===== config.mk =====
export PLATFORM = ihp-sg13g2
export DESIGN_NAME = oa222_stim_sequencer
export DESIGN_NICKNAME = d
export VERILOG_FILES = /design/src/rtl/oa222_stim_sequencer.sv
export SDC_FILE = /design/constraint.sdc
export NUM_CORES = 1
export LEC_CHECK = 0
export ABC_AREA = 1
export BUFFER_PORTS_ARGS = -buffer_cell sg13g2_buf_1
export CAP_MARGIN = 20
export CORE_MARGIN = 18
export CORE_UTILIZATION = 55
export CTS_CLUSTER_SIZE = 4
export DETAILED_ROUTE_END_ITERATION = 10
export GPL_TIMING_DRIVEN = 0
export PLACE_DENSITY = 0.78
export SETUP_SLACK_MARGIN = 0.2
export SLEW_MARGIN = 20
export SYNTH_ARGS = -nofsm -noshare
export SYNTH_HDL_FRONTEND = slang
export SYNTH_SLANG_ARGS = --single-unit

===== constraint.sdc =====
create_clock -name CLK -period 1.8 [get_ports CLK]
set_input_delay 0.18 -clock CLK [delete_from_list [all_inputs] [get_ports CLK]]
set_output_delay 0.18 -clock CLK [all_outputs]
set_load 0.02 [all_outputs]

===== src/rtl/oa222_stim_sequencer.sv =====
// ----------------------------------------------------------------------------
// oa222_stim_sequencer
//
// Stimulus sequencer and checker for the six-input OR-AND-OR-AND cell
// Q = (IN1|IN2) & (IN3|IN4) & (IN5|IN6), used in power characterisation runs.
// A sweep drives up to 64 vectors onto the cell. After each vector is applied
// the block waits a settle interval, then samples the cell output. It checks
// the sample against the golden function and counts mismatches and output
// toggles.
//
// Optional feature: define OA222_STIM_LFSR_EN to enable MODE=2'b10, a 6-bit
// Fibonacci LFSR sweep (x^6 + x^5 + 1, seed 6'h01). Without the macro, MODE=2'b10
// runs a binary sweep and no LFSR state is built.
//
// Parameters:
//   SETTLE_CYC  wait cycles after each stimulus update (0..255)
//   CNT_W       width of the mismatch and toggle counters
//
// Ports:
//   CLK      in   clock, rising edge
//   RSTB     in   asynchronous active-low reset
//   START    in   begin a sweep (only honoured in IDLE)
//   ABORT    in   synchronous abort, overrides everything but RSTB
//   MODE     in   sweep order: 00 binary, 01 Gray, 10 LFSR/binary, 11 binary
//   NUM_VEC  in   vectors per sweep (0..64, larger values clamp to 64)
//   STIM     out  cell inputs, bit0 = IN1 ... bit5 = IN6
//   DUT_Q    in   cell output, only looked at in SAMPLE
//   BUSY     out  high whenever not IDLE
//   DONE     out  one-cycle pulse on normal sweep completion
//   ERR_CNT  out  saturating mismatch count
//   TOG_CNT  out  saturating count of sampled Q transitions
//   ERR_VEC  out  STIM value at the first mismatch
//   ERR_VLD  out  ERR_VEC holds a valid first-mismatch value
// ----------------------------------------------------------------------------
module oa222_stim_sequencer #(
  parameter int SETTLE_CYC = 2,
  parameter int CNT_W      = 8
) (
  input  logic             CLK,
  input  logic             RSTB,
  input  logic             START,
  input  logic             ABORT,
  input  logic [1:0]       MODE,
  input  logic [6:0]       NUM_VEC,
  output logic [5:0]       STIM,
  input  logic             DUT_Q,
  output logic             BUSY,
  output logic             DONE,
  output logic [CNT_W-1:0] ERR_CNT,
  output logic [CNT_W-1:0] TOG_CNT,
  output logic [5:0]       ERR_VEC,
  output logic             ERR_VLD
);

  typedef enum logic [1:0] {
    ST_IDLE   = 2'b00,
    ST_SETTLE = 2'b01,
    ST_SAMPLE = 2'b10,
    ST_DONE   = 2'b11
  } state_t;

  localparam logic [7:0] SETTLE_LD = 8'(SETTLE_CYC);

`ifdef OA222_STIM_LFSR_EN
  localparam logic [5:0] LFSR_SEED = 6'h01;
`endif

  // Golden cell function.
  function automatic logic golden_q(input logic [5:0] v);
    return (v[0] | v[1]) & (v[2] | v[3]) & (v[4] | v[5]);
  endfunction

  // Vector for sweep position n in the index-derived orders (binary, Gray).
  function automatic logic [5:0] order_vec(input logic [1:0] mode, input logic [5:0] n);
    logic [5:0] v;
    case (mode)
      2'b01:   v = n ^ (n >> 1);
      default: v = n;
    endcase
    return v;
  endfunction

  // Saturating increment for the statistics counters.
  function automatic logic [CNT_W-1:0] sat_inc(input logic [CNT_W-1:0] c);
    logic [CNT_W-1:0] r;
    if (c == {CNT_W{1'b1}}) begin
      r = c;
    end else begin
      r = c + CNT_W'(1);
    end
    return r;
  endfunction

`ifdef OA222_STIM_LFSR_EN
  // One Fibonacci step: taps at stages 6 and 5, shifting toward the MSB.
  function automatic logic [5:0] lfsr_step(input logic [5:0] s);
    return {s[4:0], s[5] ^ s[4]};
  endfunction
`endif

  state_t           state_r,   state_nxt;
  logic [5:0]       idx_r,     idx_nxt;
  logic [6:0]       num_vec_r, num_vec_nxt;
  logic [1:0]       mode_r,    mode_nxt;
  logic [7:0]       settle_r,  settle_nxt;
  logic [5:0]       stim_r,    stim_nxt;
  logic [CNT_W-1:0] err_cnt_r, err_cnt_nxt;
  logic [CNT_W-1:0] tog_cnt_r, tog_cnt_nxt;
  logic [5:0]       err_vec_r, err_vec_nxt;
  logic             err_vld_r, err_vld_nxt;
  logic             prev_q_r,  prev_q_nxt;
  logic             first_r,   first_nxt;
  logic             busy_r;
  logic             done_r;
`ifdef OA222_STIM_LFSR_EN
  logic [5:0]       lfsr_r,    lfsr_nxt;
`endif

  logic [6:0]       nv_clamped_s;
  logic [5:0]       idx_inc_s;
  logic             last_vec_s;

  // Sweep length clamp, next index and last-vector detect.
  always_comb begin
    if (NUM_VEC > 7'd64) begin
      nv_clamped_s = 7'd64;
    end else begin
      nv_clamped_s = NUM_VEC;
    end
    idx_inc_s  = idx_r + 6'd1;
    last_vec_s = ({1'b0, idx_r} == (num_vec_r - 7'd1));
  end

  // Next-state and next-register logic for the sweep FSM.
  always_comb begin
    state_nxt   = state_r;
    idx_nxt     = idx_r;
    num_vec_nxt = num_vec_r;
    mode_nxt    = mode_r;
    settle_nxt  = settle_r;
    stim_nxt    = stim_r;
    err_cnt_nxt = err_cnt_r;
    tog_cnt_nxt = tog_cnt_r;
    err_vec_nxt = err_vec_r;
    err_vld_nxt = err_vld_r;
    prev_q_nxt  = prev_q_r;
    first_nxt   = first_r;
`ifdef OA222_STIM_LFSR_EN
    lfsr_nxt    = lfsr_r;
`endif

    if (ABORT && (state_r != ST_IDLE)) begin
      // Abort keeps the statistics and starts the next sweep with fresh toggle history.
      state_nxt = ST_IDLE;
      stim_nxt  = 6'd0;
      first_nxt = 1'b1;
    end else begin
      case (state_r)
        ST_IDLE: begin
          if (START && !ABORT) begin
            err_cnt_nxt = {CNT_W{1'b0}};
            tog_cnt_nxt = {CNT_W{1'b0}};
            err_vec_nxt = 6'd0;
            err_vld_nxt = 1'b0;
            if (nv_clamped_s == 7'd0) begin
              state_nxt = ST_DONE;
            end else begin
              mode_nxt    = MODE;
              num_vec_nxt = nv_clamped_s;
              idx_nxt     = 6'd0;
              settle_nxt  = SETTLE_LD;
              state_nxt   = ST_SETTLE;
`ifdef OA222_STIM_LFSR_EN
              lfsr_nxt = LFSR_SEED;
              if (MODE == 2'b10) begin
                stim_nxt = LFSR_SEED;
              end else begin
                stim_nxt = order_vec(MODE, 6'd0);
              end
`else
              stim_nxt = order_vec(MODE, 6'd0);
`endif
            end
          end else begin
            state_nxt = ST_IDLE;
          end
        end

        ST_SETTLE: begin
          if (settle_r == 8'd0) begin
            state_nxt = ST_SAMPLE;
          end else begin
            settle_nxt = settle_r - 8'd1;
          end
        end

        ST_SAMPLE: begin
          if (DUT_Q != golden_q(stim_r)) begin
            err_cnt_nxt = sat_inc(err_cnt_r);
            if (!err_vld_r) begin
              err_vec_nxt = stim_r;
              err_vld_nxt = 1'b1;
            end else begin
              err_vec_nxt = err_vec_r;
            end
          end else begin
            err_cnt_nxt = err_cnt_r;
          end

          // The first sample of a sweep has no predecessor to toggle from.
          if (!first_r && (DUT_Q != prev_q_r)) begin
            tog_cnt_nxt = sat_inc(tog_cnt_r);
          end else begin
            tog_cnt_nxt = tog_cnt_r;
          end
          prev_q_nxt = DUT_Q;
          first_nxt  = 1'b0;

          if (last_vec_s) begin
            stim_nxt  = 6'd0;
            state_nxt = ST_DONE;
          end else begin
            idx_nxt    = idx_inc_s;
            settle_nxt = SETTLE_LD;
            state_nxt  = ST_SETTLE;
`ifdef OA222_STIM_LFSR_EN
            lfsr_nxt = lfsr_step(lfsr_r);
            if (mode_r == 2'b10) begin
              stim_nxt = lfsr_step(lfsr_r);
            end else begin
              stim_nxt = order_vec(mode_r, idx_inc_s);
            end
`else
            stim_nxt = order_vec(mode_r, idx_inc_s);
`endif
          end
        end

        ST_DONE: begin
          state_nxt = ST_IDLE;
          first_nxt = 1'b1;
        end

        default: begin
          state_nxt = ST_IDLE;
          stim_nxt  = 6'd0;
        end
      endcase
    end
  end

  // State and output registers; BUSY and DONE are registered from the next state.
  always_ff @(posedge CLK or negedge RSTB) begin
    if (!RSTB) begin
      state_r   <= ST_IDLE;
      idx_r     <= 6'd0;
      num_vec_r <= 7'd0;
      mode_r    <= 2'b00;
      settle_r  <= 8'd0;
      stim_r    <= 6'd0;
      err_cnt_r <= {CNT_W{1'b0}};
      tog_cnt_r <= {CNT_W{1'b0}};
      err_vec_r <= 6'd0;
      err_vld_r <= 1'b0;
      prev_q_r  <= 1'b0;
      first_r   <= 1'b1;
      busy_r    <= 1'b0;
      done_r    <= 1'b0;
`ifdef OA222_STIM_LFSR_EN
      lfsr_r    <= 6'd0;
`endif
    end else begin
      state_r   <= state_nxt;
      idx_r     <= idx_nxt;
      num_vec_r <= num_vec_nxt;
      mode_r    <= mode_nxt;
      settle_r  <= settle_nxt;
      stim_r    <= stim_nxt;
      err_cnt_r <= err_cnt_nxt;
      tog_cnt_r <= tog_cnt_nxt;
      err_vec_r <= err_vec_nxt;
      err_vld_r <= err_vld_nxt;
      prev_q_r  <= prev_q_nxt;
      first_r   <= first_nxt;
      busy_r    <= (state_nxt != ST_IDLE);
      done_r    <= (state_nxt == ST_DONE);
`ifdef OA222_STIM_LFSR_EN
      lfsr_r    <= lfsr_nxt;
`endif
    end
  end

  assign STIM    = stim_r;
  assign BUSY    = busy_r;
  assign DONE    = done_r;
  assign ERR_CNT = err_cnt_r;
  assign TOG_CNT = tog_cnt_r;
  assign ERR_VEC = err_vec_r;
  assign ERR_VLD = err_vld_r;

endmodule


## Yosys cells after proc, flatten, opt, wreduce, memory -nomap -nowiden

Cells that the tools add are included.

| storage, ports and cells | value |
|---|---|
| register bits | 58 |
| logic and storage cells | 108 |

| cells by class | value |
|---|---|
| add/subtract/negate cells | 5 |
| multiplexer cells | 36 |
| bitwise gates (word level) | 8 |
| magnitude comparators | 1 |
| reduce and logical (&&, ||, !) cells | 23 |
| equality and inequality tests | 21 |

Operators with widths:

| operator | count |
|---|---|
| two-way mux 8 bit | 9 |
| two-way mux 6 bit | 9 |
| one-hot mux 6 bit (2 select lines) | 3 |
| one-hot mux 8 bit (2 select lines) | 2 |
| one-hot mux 8 bit (3 select lines) | 1 |
| AND reduction 5 bit | 4 |
| inequality test 2 bit, second input constant | 9 |
| adder 8 x 1 -> 8 bit, second input constant | 2 |
| == test 8 bit, second input constant | 2 |
| two-way mux 2 bit | 5 |
| nonzero test 3 bit | 3 |
| logical NOT 8 bit | 1 |
| one-hot mux 2 bit (4 select lines) | 1 |
| AND reduction 4 bit | 2 |
| subtractor 8 x 1 -> 8 bit, second input constant | 1 |
| == test 6 x 7 -> 1 bit | 1 |
| greater-than comparator 7 bit, second input constant | 1 |
| logical NOT 7 bit | 1 |
| two-way mux 7 bit | 1 |
| subtractor 7 x 1 -> 7 bit, second input constant | 1 |
| adder 6 x 1 -> 6 bit, second input constant | 1 |
| == test 2 bit, second input constant | 3 |
| inequality test 3 bit, second input constant | 2 |
| AND reduction 6 bit | 1 |
| other kinds (14) | 28 |

## Depth between registers and ports, before layout

Gate-level depths: netlist of the first run.

| logic depth | value |
|---|---|
| depth after elaboration | 8 |
| gate-level depth with buffers | 12 |

## Worst setup path after synthesis of the first run

Ideal clock, no wire load.

| timing path | value |
|---|---|
| path kind | register to register |
| start point | reg err_cnt_r[0] (netlist: ERR_CNT[0]) |
| end point | reg err_cnt_r[4] (netlist: ERR_CNT[4]) |
| clock period less this slack | 1.213 ns |
| stages on the path, launching flop included | 13 |
| setup slack | 0.587 ns |
| path buffers | 2 |
| arrival time | 1.085 ns |
| data required time | 1.672 ns |
| cells stage by stage | dfrbpq_1 nand2_2 nor2b_2 nand2_2 nor2b_2 nand2_2 nor2b_2 nand3_1 nand3_1 buf_4 buf_8 nand2_1 o21ai_1 |

| on the way | value |
|---|---|
| cells in the longest elaborated chain, start to end | 4 |
| elaborated cells between the ends (all ways) | 7 |

RTL lines:

| item | RTL line | text |
|---|---|---|
| start, declared | 107 | `logic [CNT_W-1:0] err_cnt_r, err_cnt_nxt;` |
| start signal, assigned | 261 | `err_cnt_r <= {CNT_W{1'b0}};` |
| start signal, assigned | 279 | `err_cnt_r <= err_cnt_nxt;` |
| adder 8 x 1 -> 8 bit | 89 | `r = c + CNT_W'(1);` |
| two-way mux 8 bit | 86 | `if (c == {CNT_W{1'b1}}) begin` |
| two-way mux 8 bit | 198 | `if (DUT_Q != golden_q(stim_r)) begin` |
| one-hot mux 8 bit (2 select lines) | 158 | `case (state_r)` |

Several ways; a longest one is shown, not always the timed one. The select of a mux whose other input is x is not followed.
A chain may end at the register's enable or synchronous reset.

## Worst setup path after layout of the first run

| timing path | value |
|---|---|
| start point | reg num_vec_r[1] |
| end point | reg idx_r[4] |

| on the way | value |
|---|---|
| cells in the longest elaborated chain, start to end | 4 |

RTL lines:

| item | RTL line | text |
|---|---|---|
| start, declared | 103 | `logic [6:0] num_vec_r, num_vec_nxt;` |
| start signal, assigned | 275 | `num_vec_r <= num_vec_nxt;` |
| subtractor 7 x 1 -> 7 bit | 131 | `last_vec_s = ({1'b0, idx_r} == (num_vec_r - 7'd1));` |
| == test 6 x 7 -> 1 bit | 131 |  |
| inequality test 2 bit (no source line) | n/a |  |
| AND reduction 5 bit (no source line) | n/a |  |
| end signal, assigned | 274 | `idx_r <= idx_nxt;` |
| end, declared | 102 | `logic [5:0] idx_r, idx_nxt;` |

No other way between the ends.

==> impl_metrics.tcl, run 1 <==
set metrics [dict create \
    route.antenna.remaining_nets 0 \
    slew_violations 0 \
    worstSetupStartpointType "flop" \
    max_slew_margin 0.908 \
    synth-seq-area-share 0.489 \
    cp_slowest_cell "dfrbpq_1" \
    netlist_top_cells_count "nand2_1 (102), dfrbpq_1 (58), o21ai_1 (46)" \
    dr_wl_metal4_um 359 \
    wl_um 10400 \
    metal2_length_um 5600 \
    synth_cells 397 \
    grt_pass1_wl_um 17100 \
    regToRegStartpoint "num_vec_r[1]$_DFFE_PN0P_" \
    synth_comb_area_leader "simple AND/OR/NAND/NOR gates" \
    gr-total-overflow 0 \
    hold_class "in2reg" \
    r2r_end "idx_r[4]$_DFFE_PN0P_" \
    drive_gt1_frac 0.118 \
    r2r_cells 13 \
    r2r_slack_ps 330 \
    syn_area_per_cell_um2 14.6 \
    vias 2874 \
    yosysWarnings 1 \
    drtPass1Iterations 4 \
    yosys.area_share.xor_xnor 0.0250 \
    die_h_um 139 \
    hold_violations 0 \
    power-per-cell-area_mw_per_mm2 641 \
    dr.max_layer_used "Metal5" \
    ir_worst_vdd_mv 9.21 \
    cap_violations 0 \
    yosys.area.top_type "dfrbpq_1" \
    synth_compound_area_frac 0.117 \
    nWellTaps 0 \
    insertion_delay_ps 330 \
    drt_iter0_markers 222 \
    final_util 0.668 \
    synth_area_leaders "dfrbpq_1 (49%), nand2_1 (13%), o21ai_1 (7.2%)" \
    area_growth_pct 15.5 \
    pre_cts_slack_ps 314 \
    synth-simple-area-share 0.298 \
    nets 494 \
    grt_max_degree 17 \
    crit_fanout 8 \
    track_usage 0.0785 \
    cts_root_buffer "buf_4" \
    finalSetupViolCount 0 \
    viasPerCell 5.94 \
    drc_errors 0 \
    power_frac_comb 0.244 \
    power_switching_share 0.269 \
    end_kind "flop" \
    p_leak_nw 248 \
    antenna_cells 0 \
    wl_metal3_um 4390 \
    max_slew.worst_pin.slew_ps 231 \
    start_util 0.579 \
    core_mm2 0.0100 \
    io_buffers 44 \
    routabilityCongestion 0.488 \
    cp.required_ps 2010 \
    clk_pin_slew_ps 30 \
    final.min_clock_period_ps 1470 \
    syn_area_mm2 0.00581 \
    setup_ws_ps 333 \
    cts_tree "done" \
    synth_top_area_frac 0.489 \
    dominantRegCellSynth "dfrbpq_1" \
    ys_ff_latch 58 \
    final.setup_skew_ps 3.32 \
    seqPwrFrac 0.511 \
    htreeDepth 4 \
    finalPower_mw 4.31 \
    muxShareOfSynthArea 0.00936 \
    antenna_found_initial 0 \
    dp.final_hpwl_um 8020 \
    crit_start "num_vec_r[1]$_DFFE_PN0P_" \
    die_w_um 139 \
    max_freq_mhz 682 \
    max_stage_delay_ps 200 \
    clkPwrFrac 0.245 \
    clockBufferDepth 2 \
    cp_common_cell "nand2_1" \
    grt_pass1_vias 2842 \
    wl_per_cell_um 21.4 \
    yosysUniqueCellTypes 30 \
    rsz0062_at_grt "no" \
    placementRows 26 \
    syn-num-nets 411 \
    switching_power_mw 1.16 \
    yosysMostFrequentCell "nand2_1" \
    die-area_mm2 0.0193 \
    worstSetupPathType "reg2reg" \
    worstPathCellList "nor2_2 > nand3_1 > nor2_2 > nand2_1 > nand2_1 > nand2_1 > nor2b_2 > nand3_1 > buf_4 > buf_8 > buf_1 > nand3_1 > nand2_1" \
    whs_path_depth 3 \
    clock_sinks 58 \
    io_pins 45 \
    violations "max-fanout violations" \
    holdPathEnd "num_vec_r[2]$_DFFE_PN0P_" \
    min_from "NUM_VEC[2]" \
    drv_fanout 1 \
    crit_arrival_ps 1670 \
    internal_power_mw 3.15 \
    fin_crit_sh 0.815 \
    cts_buffers 17 \
    status "complete, but fails checks" \
]
-- per-stage QoR --
step	hold slack (ps)	TNS [ps]	instance area (um2)	std cells
after floorplan	275	0	5810	397
after global placement	275	-429	6130	441
after detailed placement	282	0	6260	458
after CTS	2.13	0	6680	481
after global routing	7.97	0	6720	484
final	20.4	0	6720	484
-- timing repair --
item,CTS,global route
endpoints found under the hold margin,0,1
endpoints found under the setup margin,0,7
gates resized for setup,0,2
hold buffers,0,1
setup buffers,0,2
-- routing by layer --
metal / vias up / global-route usage
Metal1: 1504 / -
Metal2: 1296 / 0.208
Metal3: 70 / 0.118
Metal4: 4 / 0
Metal5: - / 0
-- critical path: cells and delay by family, from the launching register on --
family	cells	cell delay (ps)
buf+inv	3	330
simple gates	10	820
flops	1	200
-- area by class of cell --
cell class	instances	area, um2
Buffer	9	132
Multi-Input combinational cell	292	2610
Inverter	38	227
Fill cell	485	3330
Clock inverter	6	32.7
Sequential cell	58	2840
Timing Repair Buffer	64	477
Clock buffer	17	392
-- cells by family after synthesis --
family	after synthesis
xor+xnor	10
compound gates	73
buf+inv	47
simple gates	206
mux	3
flops	58
-- sequential cells by signal, indices dropped and copies added (netlist names) --
| signal | count |
|---|---|
| BUSY | 1 |
| DONE | 1 |
| ERR_CNT | 8 |
| ERR_VEC | 6 |
| ERR_VLD | 1 |
| STIM | 6 |
| TOG_CNT | 8 |
| first_r | 1 |
| idx_r | 6 |
| mode_r | 2 |
| num_vec_r | 7 |
| prev_q_r | 1 |
| settle_r | 8 |
| state_r | 2 |
-- cell usage in the layout (no fill, tap or decap) --
master         count
inv_8              1
a21o_1             4
dlygate4sd3_1      1
nor2_1            21
mux2_1             3
nand2b_2           1
buf_1             63
buf_8             19
and2_1             4
nor3_1             1
nand3_1           28
nand2b_1          13
nand4_1            3
or3_1              1
xor2_1             1
a22oi_1            1
nand2_2            8
a21oi_1           22
dfrbpq_1          58
buf_4              3
inv_2              4
nor2b_2            4
inv_1             39
nor2b_1            4
xnor2_1            9
nor2_2            11
nand2_1          102
nor3_2             2
o21ai_1           46
buf_2              4
nand3b_1           3
-- how the worst max path moves through the flow --
stage          slack, ps                      to  depth (start not counted)
2_1_floorplan        590  ERR_CNT[4]$_DFFE_PN0P_                         12
3_3_place_gp         -10  ERR_VEC[2]$_DFFE_PN0P_                          1
3_5_place_dp         310  ERR_CNT[5]$_DFFE_PN0P_                         13
4_1_cts              300  ERR_CNT[5]$_DFFE_PN0P_                         13
5_1_grt              210    idx_r[1]$_DFFE_PN0P_                         13
6_report             330    idx_r[4]$_DFFE_PN0P_                         13
-- power by group through the flow --
stage | clock network [mW] | registers (mW) | logic (mW)
after global routing | 1.14 | 2.22 | 1.18
after CTS | 1.08 | 2.20 | 1.04
after global placement | 0 | 2.21 | 0.975
final | 1.06 | 2.20 | 1.05
after detailed placement | 0 | 2.22 | 1.03
after floorplan | 0 | 2.22 | 0.752
(Power assumes the default switching activity.)
==> inputs of run 2 (changes only) <==
- clock period: 1.8 -> 1.4 ns (I/O delays scaled with it)
==> run 2 against run 1 <==
Compared with the run above: the flow still finishes with violations (max-fanout violations); die area stayed put; clock power is 29% higher; cell area is 15% higher; critical path depth is 1 higher; sequential power is 30% higher; fmax is 5.5% higher; count of clock-buffer cells in the layout stayed put; combinational power is 72% higher; clock skew is 2.1 ps higher; hold slack better by 56 ps; largest cell class unchanged.
==> impl_metrics.tcl, run 2 (same netlist as run 1, synthesis figures left out) <==
set metrics [dict create \
    p_leak_nw 207 \
    rsz0062_at_grt "yes" \
    hold_class "in2reg" \
    io_buffers 44 \
    crit_cells 14 \
    start_util 0.579 \
    routabilityCongestion 0.495 \
    min_from "DUT_Q" \
    fin_hold_ws_ps 75.9 \
    core_mm2 0.0100 \
    cp_common_cell "nand2_2" \
    antenna_found_initial 0 \
    path_delay_family "simple AND/OR/NAND/NOR gates" \
    final_cell_count_no_fill 558 \
    nets 568 \
    cp.required_ps 1600 \
    max_slew.worst_pin.slew_ps 244 \
    slew_violations 0 \
    viasPerCell 5.96 \
    worst-path-buf-inv 4 \
    placementRows 26 \
    cts_buffers 17 \
    wl_metal3_um 4940 \
    hold_violations 0 \
    grt_pass1_vias 2962 \
    drtPass1Iterations 4 \
    end_kind "flop" \
    drive_gt1_frac 0.224 \
    holdPathEnd "prev_q_r$_DFFE_PN0P_" \
    crit_arrival_ps 1590 \
    wl_per_cell_um 23.2 \
    final.min_clock_period_ps 1390 \
    r2r_slack_ps 9 \
    dp_cells 458 \
    clockBufferDepth 2 \
    io_pins 45 \
    grt_pass1_wl_um 18600 \
    insertion_delay_ps 330 \
    r2r_cells 14 \
    cts_tree "done" \
    fin_crit_sh 0.994 \
    cp_slowest_cell "dfrbpq_2" \
    whs_path_depth 2 \
    final_util 0.768 \
    die-area_mm2 0.0193 \
    drc_errors 0 \
    final_cell_mix "buf_1 (116), nand2_1 (77), o21ai_1 (46)" \
    area_growth_pct 32.7 \
    grt_max_degree 17 \
    r2r_end "TOG_CNT[6]$_DFFE_PN0P_" \
    track_usage 0.0838 \
    cts_root_buffer "buf_4" \
    gr-total-overflow 0 \
    final_common_cell "buf_1" \
    dr_wl_metal4_um 1070 \
    max_freq_mhz 719 \
    nWellTaps 0 \
    drt_iter0_markers 293 \
    max_stage_delay_ps 200 \
    worstSetupPathType "reg2reg" \
    htreeDepth 4 \
    ir_worst_vdd_mv 12.1 \
    metal2_length_um 6960 \
    worstSetupStartpointType "flop" \
    crit_fanout 8 \
    regToRegStartpoint "TOG_CNT[0]$_DFFE_PN0P_" \
    dp.final_hpwl_um 8020 \
    route.antenna.remaining_nets 0 \
    wl_um 13000 \
    finalSetupViolCount 0 \
    cap_violations 0 \
    dr.max_layer_used "Metal4" \
    power-per-cell-area_mw_per_mm2 782 \
    drv_fanout 1 \
    status "complete, but fails checks" \
    nFillCells 407 \
    clock_sinks 58 \
    violations "max-fanout violations" \
    worstPathCellList "nand2_2 > nor2_2 > nand4_1 > buf_1 > buf_2 > nor2_2 > nand2_2 > nand2_2 > nand2_2 > nand2_2 > buf_8 > buf_16 > nand2_1 > o21ai_1" \
    clk_pin_slew_ps 30 \
    vias 3326 \
    final.setup_skew_ps 5.38 \
    die_w_um 139 \
    antenna_cells 0 \
    die_h_um 139 \
    max_slew_margin 0.903 \
]
-- run 2: cell count changes in the layout (fill, tap and decap cells not counted), sizes merged --
cell         change
buf             +67
dlygate4sd3      +7
-- run 2: worst max-delay path by stage --
| stage | slack [ps] | from | to |
|---|---|---|---|
| 2_1_floorplan | 210 | ERR_CNT[2]$_DFFE_PN0P_ | ERR_CNT[4]$_DFFE_PN0P_ |
| 3_3_place_gp | -380 | RSTB | ERR_VEC[2]$_DFFE_PN0P_ |
| 3_5_place_dp | -90 | TOG_CNT[1]$_DFFE_PN0P_ | TOG_CNT[5]$_DFFE_PN0P_ |
| 4_1_cts | 90 | num_vec_r[1]$_DFFE_PN0P_ | settle_r[2]$_DFFE_PN0P_ |
| 5_1_grt | -50 | TOG_CNT[0]$_DFFE_PN0P_ | TOG_CNT[6]$_DFFE_PN0P_ |
| 6_report | 9 | TOG_CNT[0]$_DFFE_PN0P_ | TOG_CNT[6]$_DFFE_PN0P_ |
-- run 2: power breakdown --
part | total [mW] | internal (mW) | switching (mW)
clock | 1.37 | 0.872 | 0.500
combinational | 1.81 | 0.786 | 1.02
sequential | 2.85 | 2.69 | 0.166
total | 6.03 | 4.35 | 1.69
-- run 2: timing repair --
action                                 4_1_cts  5_1_grt
pin swaps                                   14       36
setup buffers                               27       42
resized for setup                           22       67
hold buffers                                 6        2
endpoints found under the hold margin        6        2
setup endpoints to repair                   44       50
-- run 2: cell type report --
type / instances / area [um2] / area share
Sequential cell: 58 / 2870 / 0.372
Multi-Input combinational cell: 292 / 2730 / 0.354
Timing Repair Buffer: 138 / 1300 / 0.168
Clock buffer: 17 / 392 / 0.0508
Inverter: 38 / 259 / 0.0336
Buffer: 9 / 132 / 0.0172
Clock inverter: 6 / 32.7 / 0.00423
-- run 2: layer usage --
layer	vias to the layer above	track usage
Metal1	1658	-
Metal3	159	0.119
Metal5	-	0
Metal2	1509	0.228
Metal4	0	0.00219
-- run 2: stage by stage --
stage	TNS, ps	area (um2)	setup slack, ps	power (mW)
floorplan	0	5820	210	3.82
global placement	-21120	6140	-376	4.10
detailed placement	-573	6260	-87.2	4.18
CTS	0	7090	92.9	5.66
global route	-231	7720	-48.0	6.35
finish	0	7720	9.02	6.03
-- run 2: worst reg2reg max path, stage by stage, from the launching register on --
cell      delay [ps]
dfrbpq_2         200
nand2_2           80
nor2_2            70
nand4_1          150
buf_1            110
buf_2             80
nor2_2            80
nand2_2           70
nand2_2           40
nand2_2           60
nand2_2           60
buf_8             90
buf_16            70
nand2_1           50
o21ai_1           40
==> inputs of run 3 (changes only) <==
- MAX_ROUTING_LAYER: unset -> Metal4
- clock period: 1.4 -> 1.5 ns (I/O delays scaled with it)
==> run 3 against run 2 <==
Compared with the run above: the flow still finishes with violations (max-fanout violations); critical path type unchanged; global-route usage is 3.0 points higher; sequential power fell by 7%; cell area shrank 4.9%; combinational power decreased by 19%; hold slack got worse by 4.1 ps.
==> impl_metrics.tcl, run 3 (same netlist as run 1, synthesis figures left out) <==
set metrics [dict create \
    status "complete, but fails checks" \
    violations "max-fanout violations" \
    max_freq_mhz 754 \
    max_slew.worst_pin.slew_ps 234 \
    final_common_cell "buf_1" \
    crit_end "settle_r[2]$_DFFE_PN0P_" \
    worstSetupPathType "reg2reg" \
    final_cell_mix "buf_1 (97), nand2_1 (91), dfrbpq_1 (49)" \
    crit_arrival_ps 1530 \
    grt_pass1_wl_um 17800 \
    final-seq-area_mm2 0.00286 \
    end_kind "flop" \
    final.min_clock_period_ps 1330 \
    tns_ps 0 \
    placed_cell_area_mm2 0.00626 \
    route.antenna.remaining_nets 0 \
    cts_root_buffer "buf_4" \
    viasPerCell 5.87 \
    drt_iter0_markers 239 \
    cp.required_ps 1710 \
    p_leak_nw 223 \
    insertion_delay_ps 330 \
    ir_worst_vdd_mv 10.9 \
    wl_um 11600 \
    cts_tree "done" \
    grt_max_degree 17 \
    drv_fanout 1 \
    postLayoutCellArea_mm2 0.00734 \
    r2r_slack_ps 170 \
    metal4_usage 0 \
    r2r_end "settle_r[2]$_DFFE_PN0P_" \
    wl_per_cell_um 21.7 \
    grt-busiest-layer "Metal2" \
    drtPass1Iterations 5 \
    metal3_usage 0.120 \
    hold_violations 0 \
    regToRegStartpoint "num_vec_r[1]$_DFFE_PN0P_" \
    finalSetupViolCount 0 \
    die-area_mm2 0.0193 \
    start_util 0.579 \
    io_buffers 44 \
    drive_gt1_frac 0.169 \
    track_usage 0.114 \
    multi_input_area_mm2 0.00267 \
    max_slew_margin 0.907 \
    worstSetupStartpointType "flop" \
    antenna_found_initial 0 \
    die_h_um 139 \
    fin_crit_sh 0.884 \
    area_growth_pct 26.2 \
    vias 3130 \
    nWellTaps 0 \
    crit_start "num_vec_r[1]$_DFFE_PN0P_" \
    power-per-cell-area_mw_per_mm2 734 \
    hold_class "in2reg" \
    core_mm2 0.0100 \
    clk_pin_slew_ps 30 \
    antenna_cells 0 \
    cts_buffers 17 \
    nets 543 \
    gr-total-overflow 0 \
    final.setup_skew_ps 5.39 \
    slew_violations 0 \
    io_pins 45 \
    cap_violations 0 \
    r2r_cells 13 \
    dp.final_hpwl_um 8020 \
    clock_sinks 58 \
    crit_fanout 8 \
    grt_pass1_vias 2949 \
    clockBufferDepth 2 \
    nFillCells 435 \
    grt_use_metal2 0.218 \
    routabilityCongestion 0.602 \
    die_w_um 139 \
    fin_hold_ws_ps 71.8 \
    placementRows 26 \
    htreeDepth 4 \
    drc_errors 0 \
    rsz0062_at_grt "yes" \
]
-- run 3: routing by layer --
layer | wire length [um] | part of all wire
Metal2 | 6160 | 0.53
Metal3 | 4700 | 0.41
Metal4 | 728 | 0.063
Metal5 | 0 | 0
-- run 3: critical path, stage by stage, from the launching register on --
cell,delay (ps)
dfrbpq_2,200
nor2_2,70
nand3_1,160
nor2_2,90
nand2_2,50
nand2_1,40
nand2_1,60
nor2b_2,70
nand3_1,100
buf_4,110
buf_8,80
nand2_2,80
nand2_1,60
nand2_1,40
-- run 3: cell type report --
cell class,count,share of cell area
Clock buffer,17,0.0534
Clock inverter,6,0.00445
Sequential cell,58,0.389
Multi-Input combinational cell,292,0.363
Inverter,38,0.0319
Timing Repair Buffer,113,0.139
Buffer,9,0.0180
-- run 3: worst min path at each step --
stage	start	end	depth (start not counted)
after CTS	MODE[0]	mode_r[0]$_DFFE_PN0P_	2
after global routing	DUT_Q	prev_q_r$_DFFE_PN0P_	2
final	NUM_VEC[6]	num_vec_r[6]$_DFFE_PN0P_	3
after detailed placement	ERR_VEC[2]$_DFFE_PN0P_	ERR_VEC[2]$_DFFE_PN0P_	2
after floorplan	RSTB	BUSY$_DFF_PN0_	0
after global placement	ERR_VEC[1]$_DFFE_PN0P_	ERR_VEC[1]$_DFFE_PN0P_	2
-- run 3: what timing repair did --
item                                    4_1_cts  5_1_grt
gates cloned                                  0        0
pin swaps                                     7       13
resized for setup                            14       32
setup buffers                                15       29
endpoints found under the hold margin         6        2
hold buffers                                  6        2
endpoints found under the setup margin       35       46
-- run 3: metrics by stage --
stage | setup slack, ps | std cells | util | power, mW
finish | 174 | 533 | 0.730 | 5.39
floorplan | 287 | 397 | - | 3.57
global route | 55.4 | 533 | 0.730 | 5.67
global placement | -284 | 441 | 0.610 | 3.82
CTS | 200 | 502 | 0.691 | 5.26
detailed placement | 13.7 | 458 | 0.623 | 3.90
-- run 3: power by group --
| group | switching [mW] | internal (mW) | total, mW |
|---|---|---|---|
| combinational | 0.864 | 0.599 | 1.46 |
| sequential | 0.154 | 2.50 | 2.66 |
| clock | 0.456 | 0.813 | 1.27 |
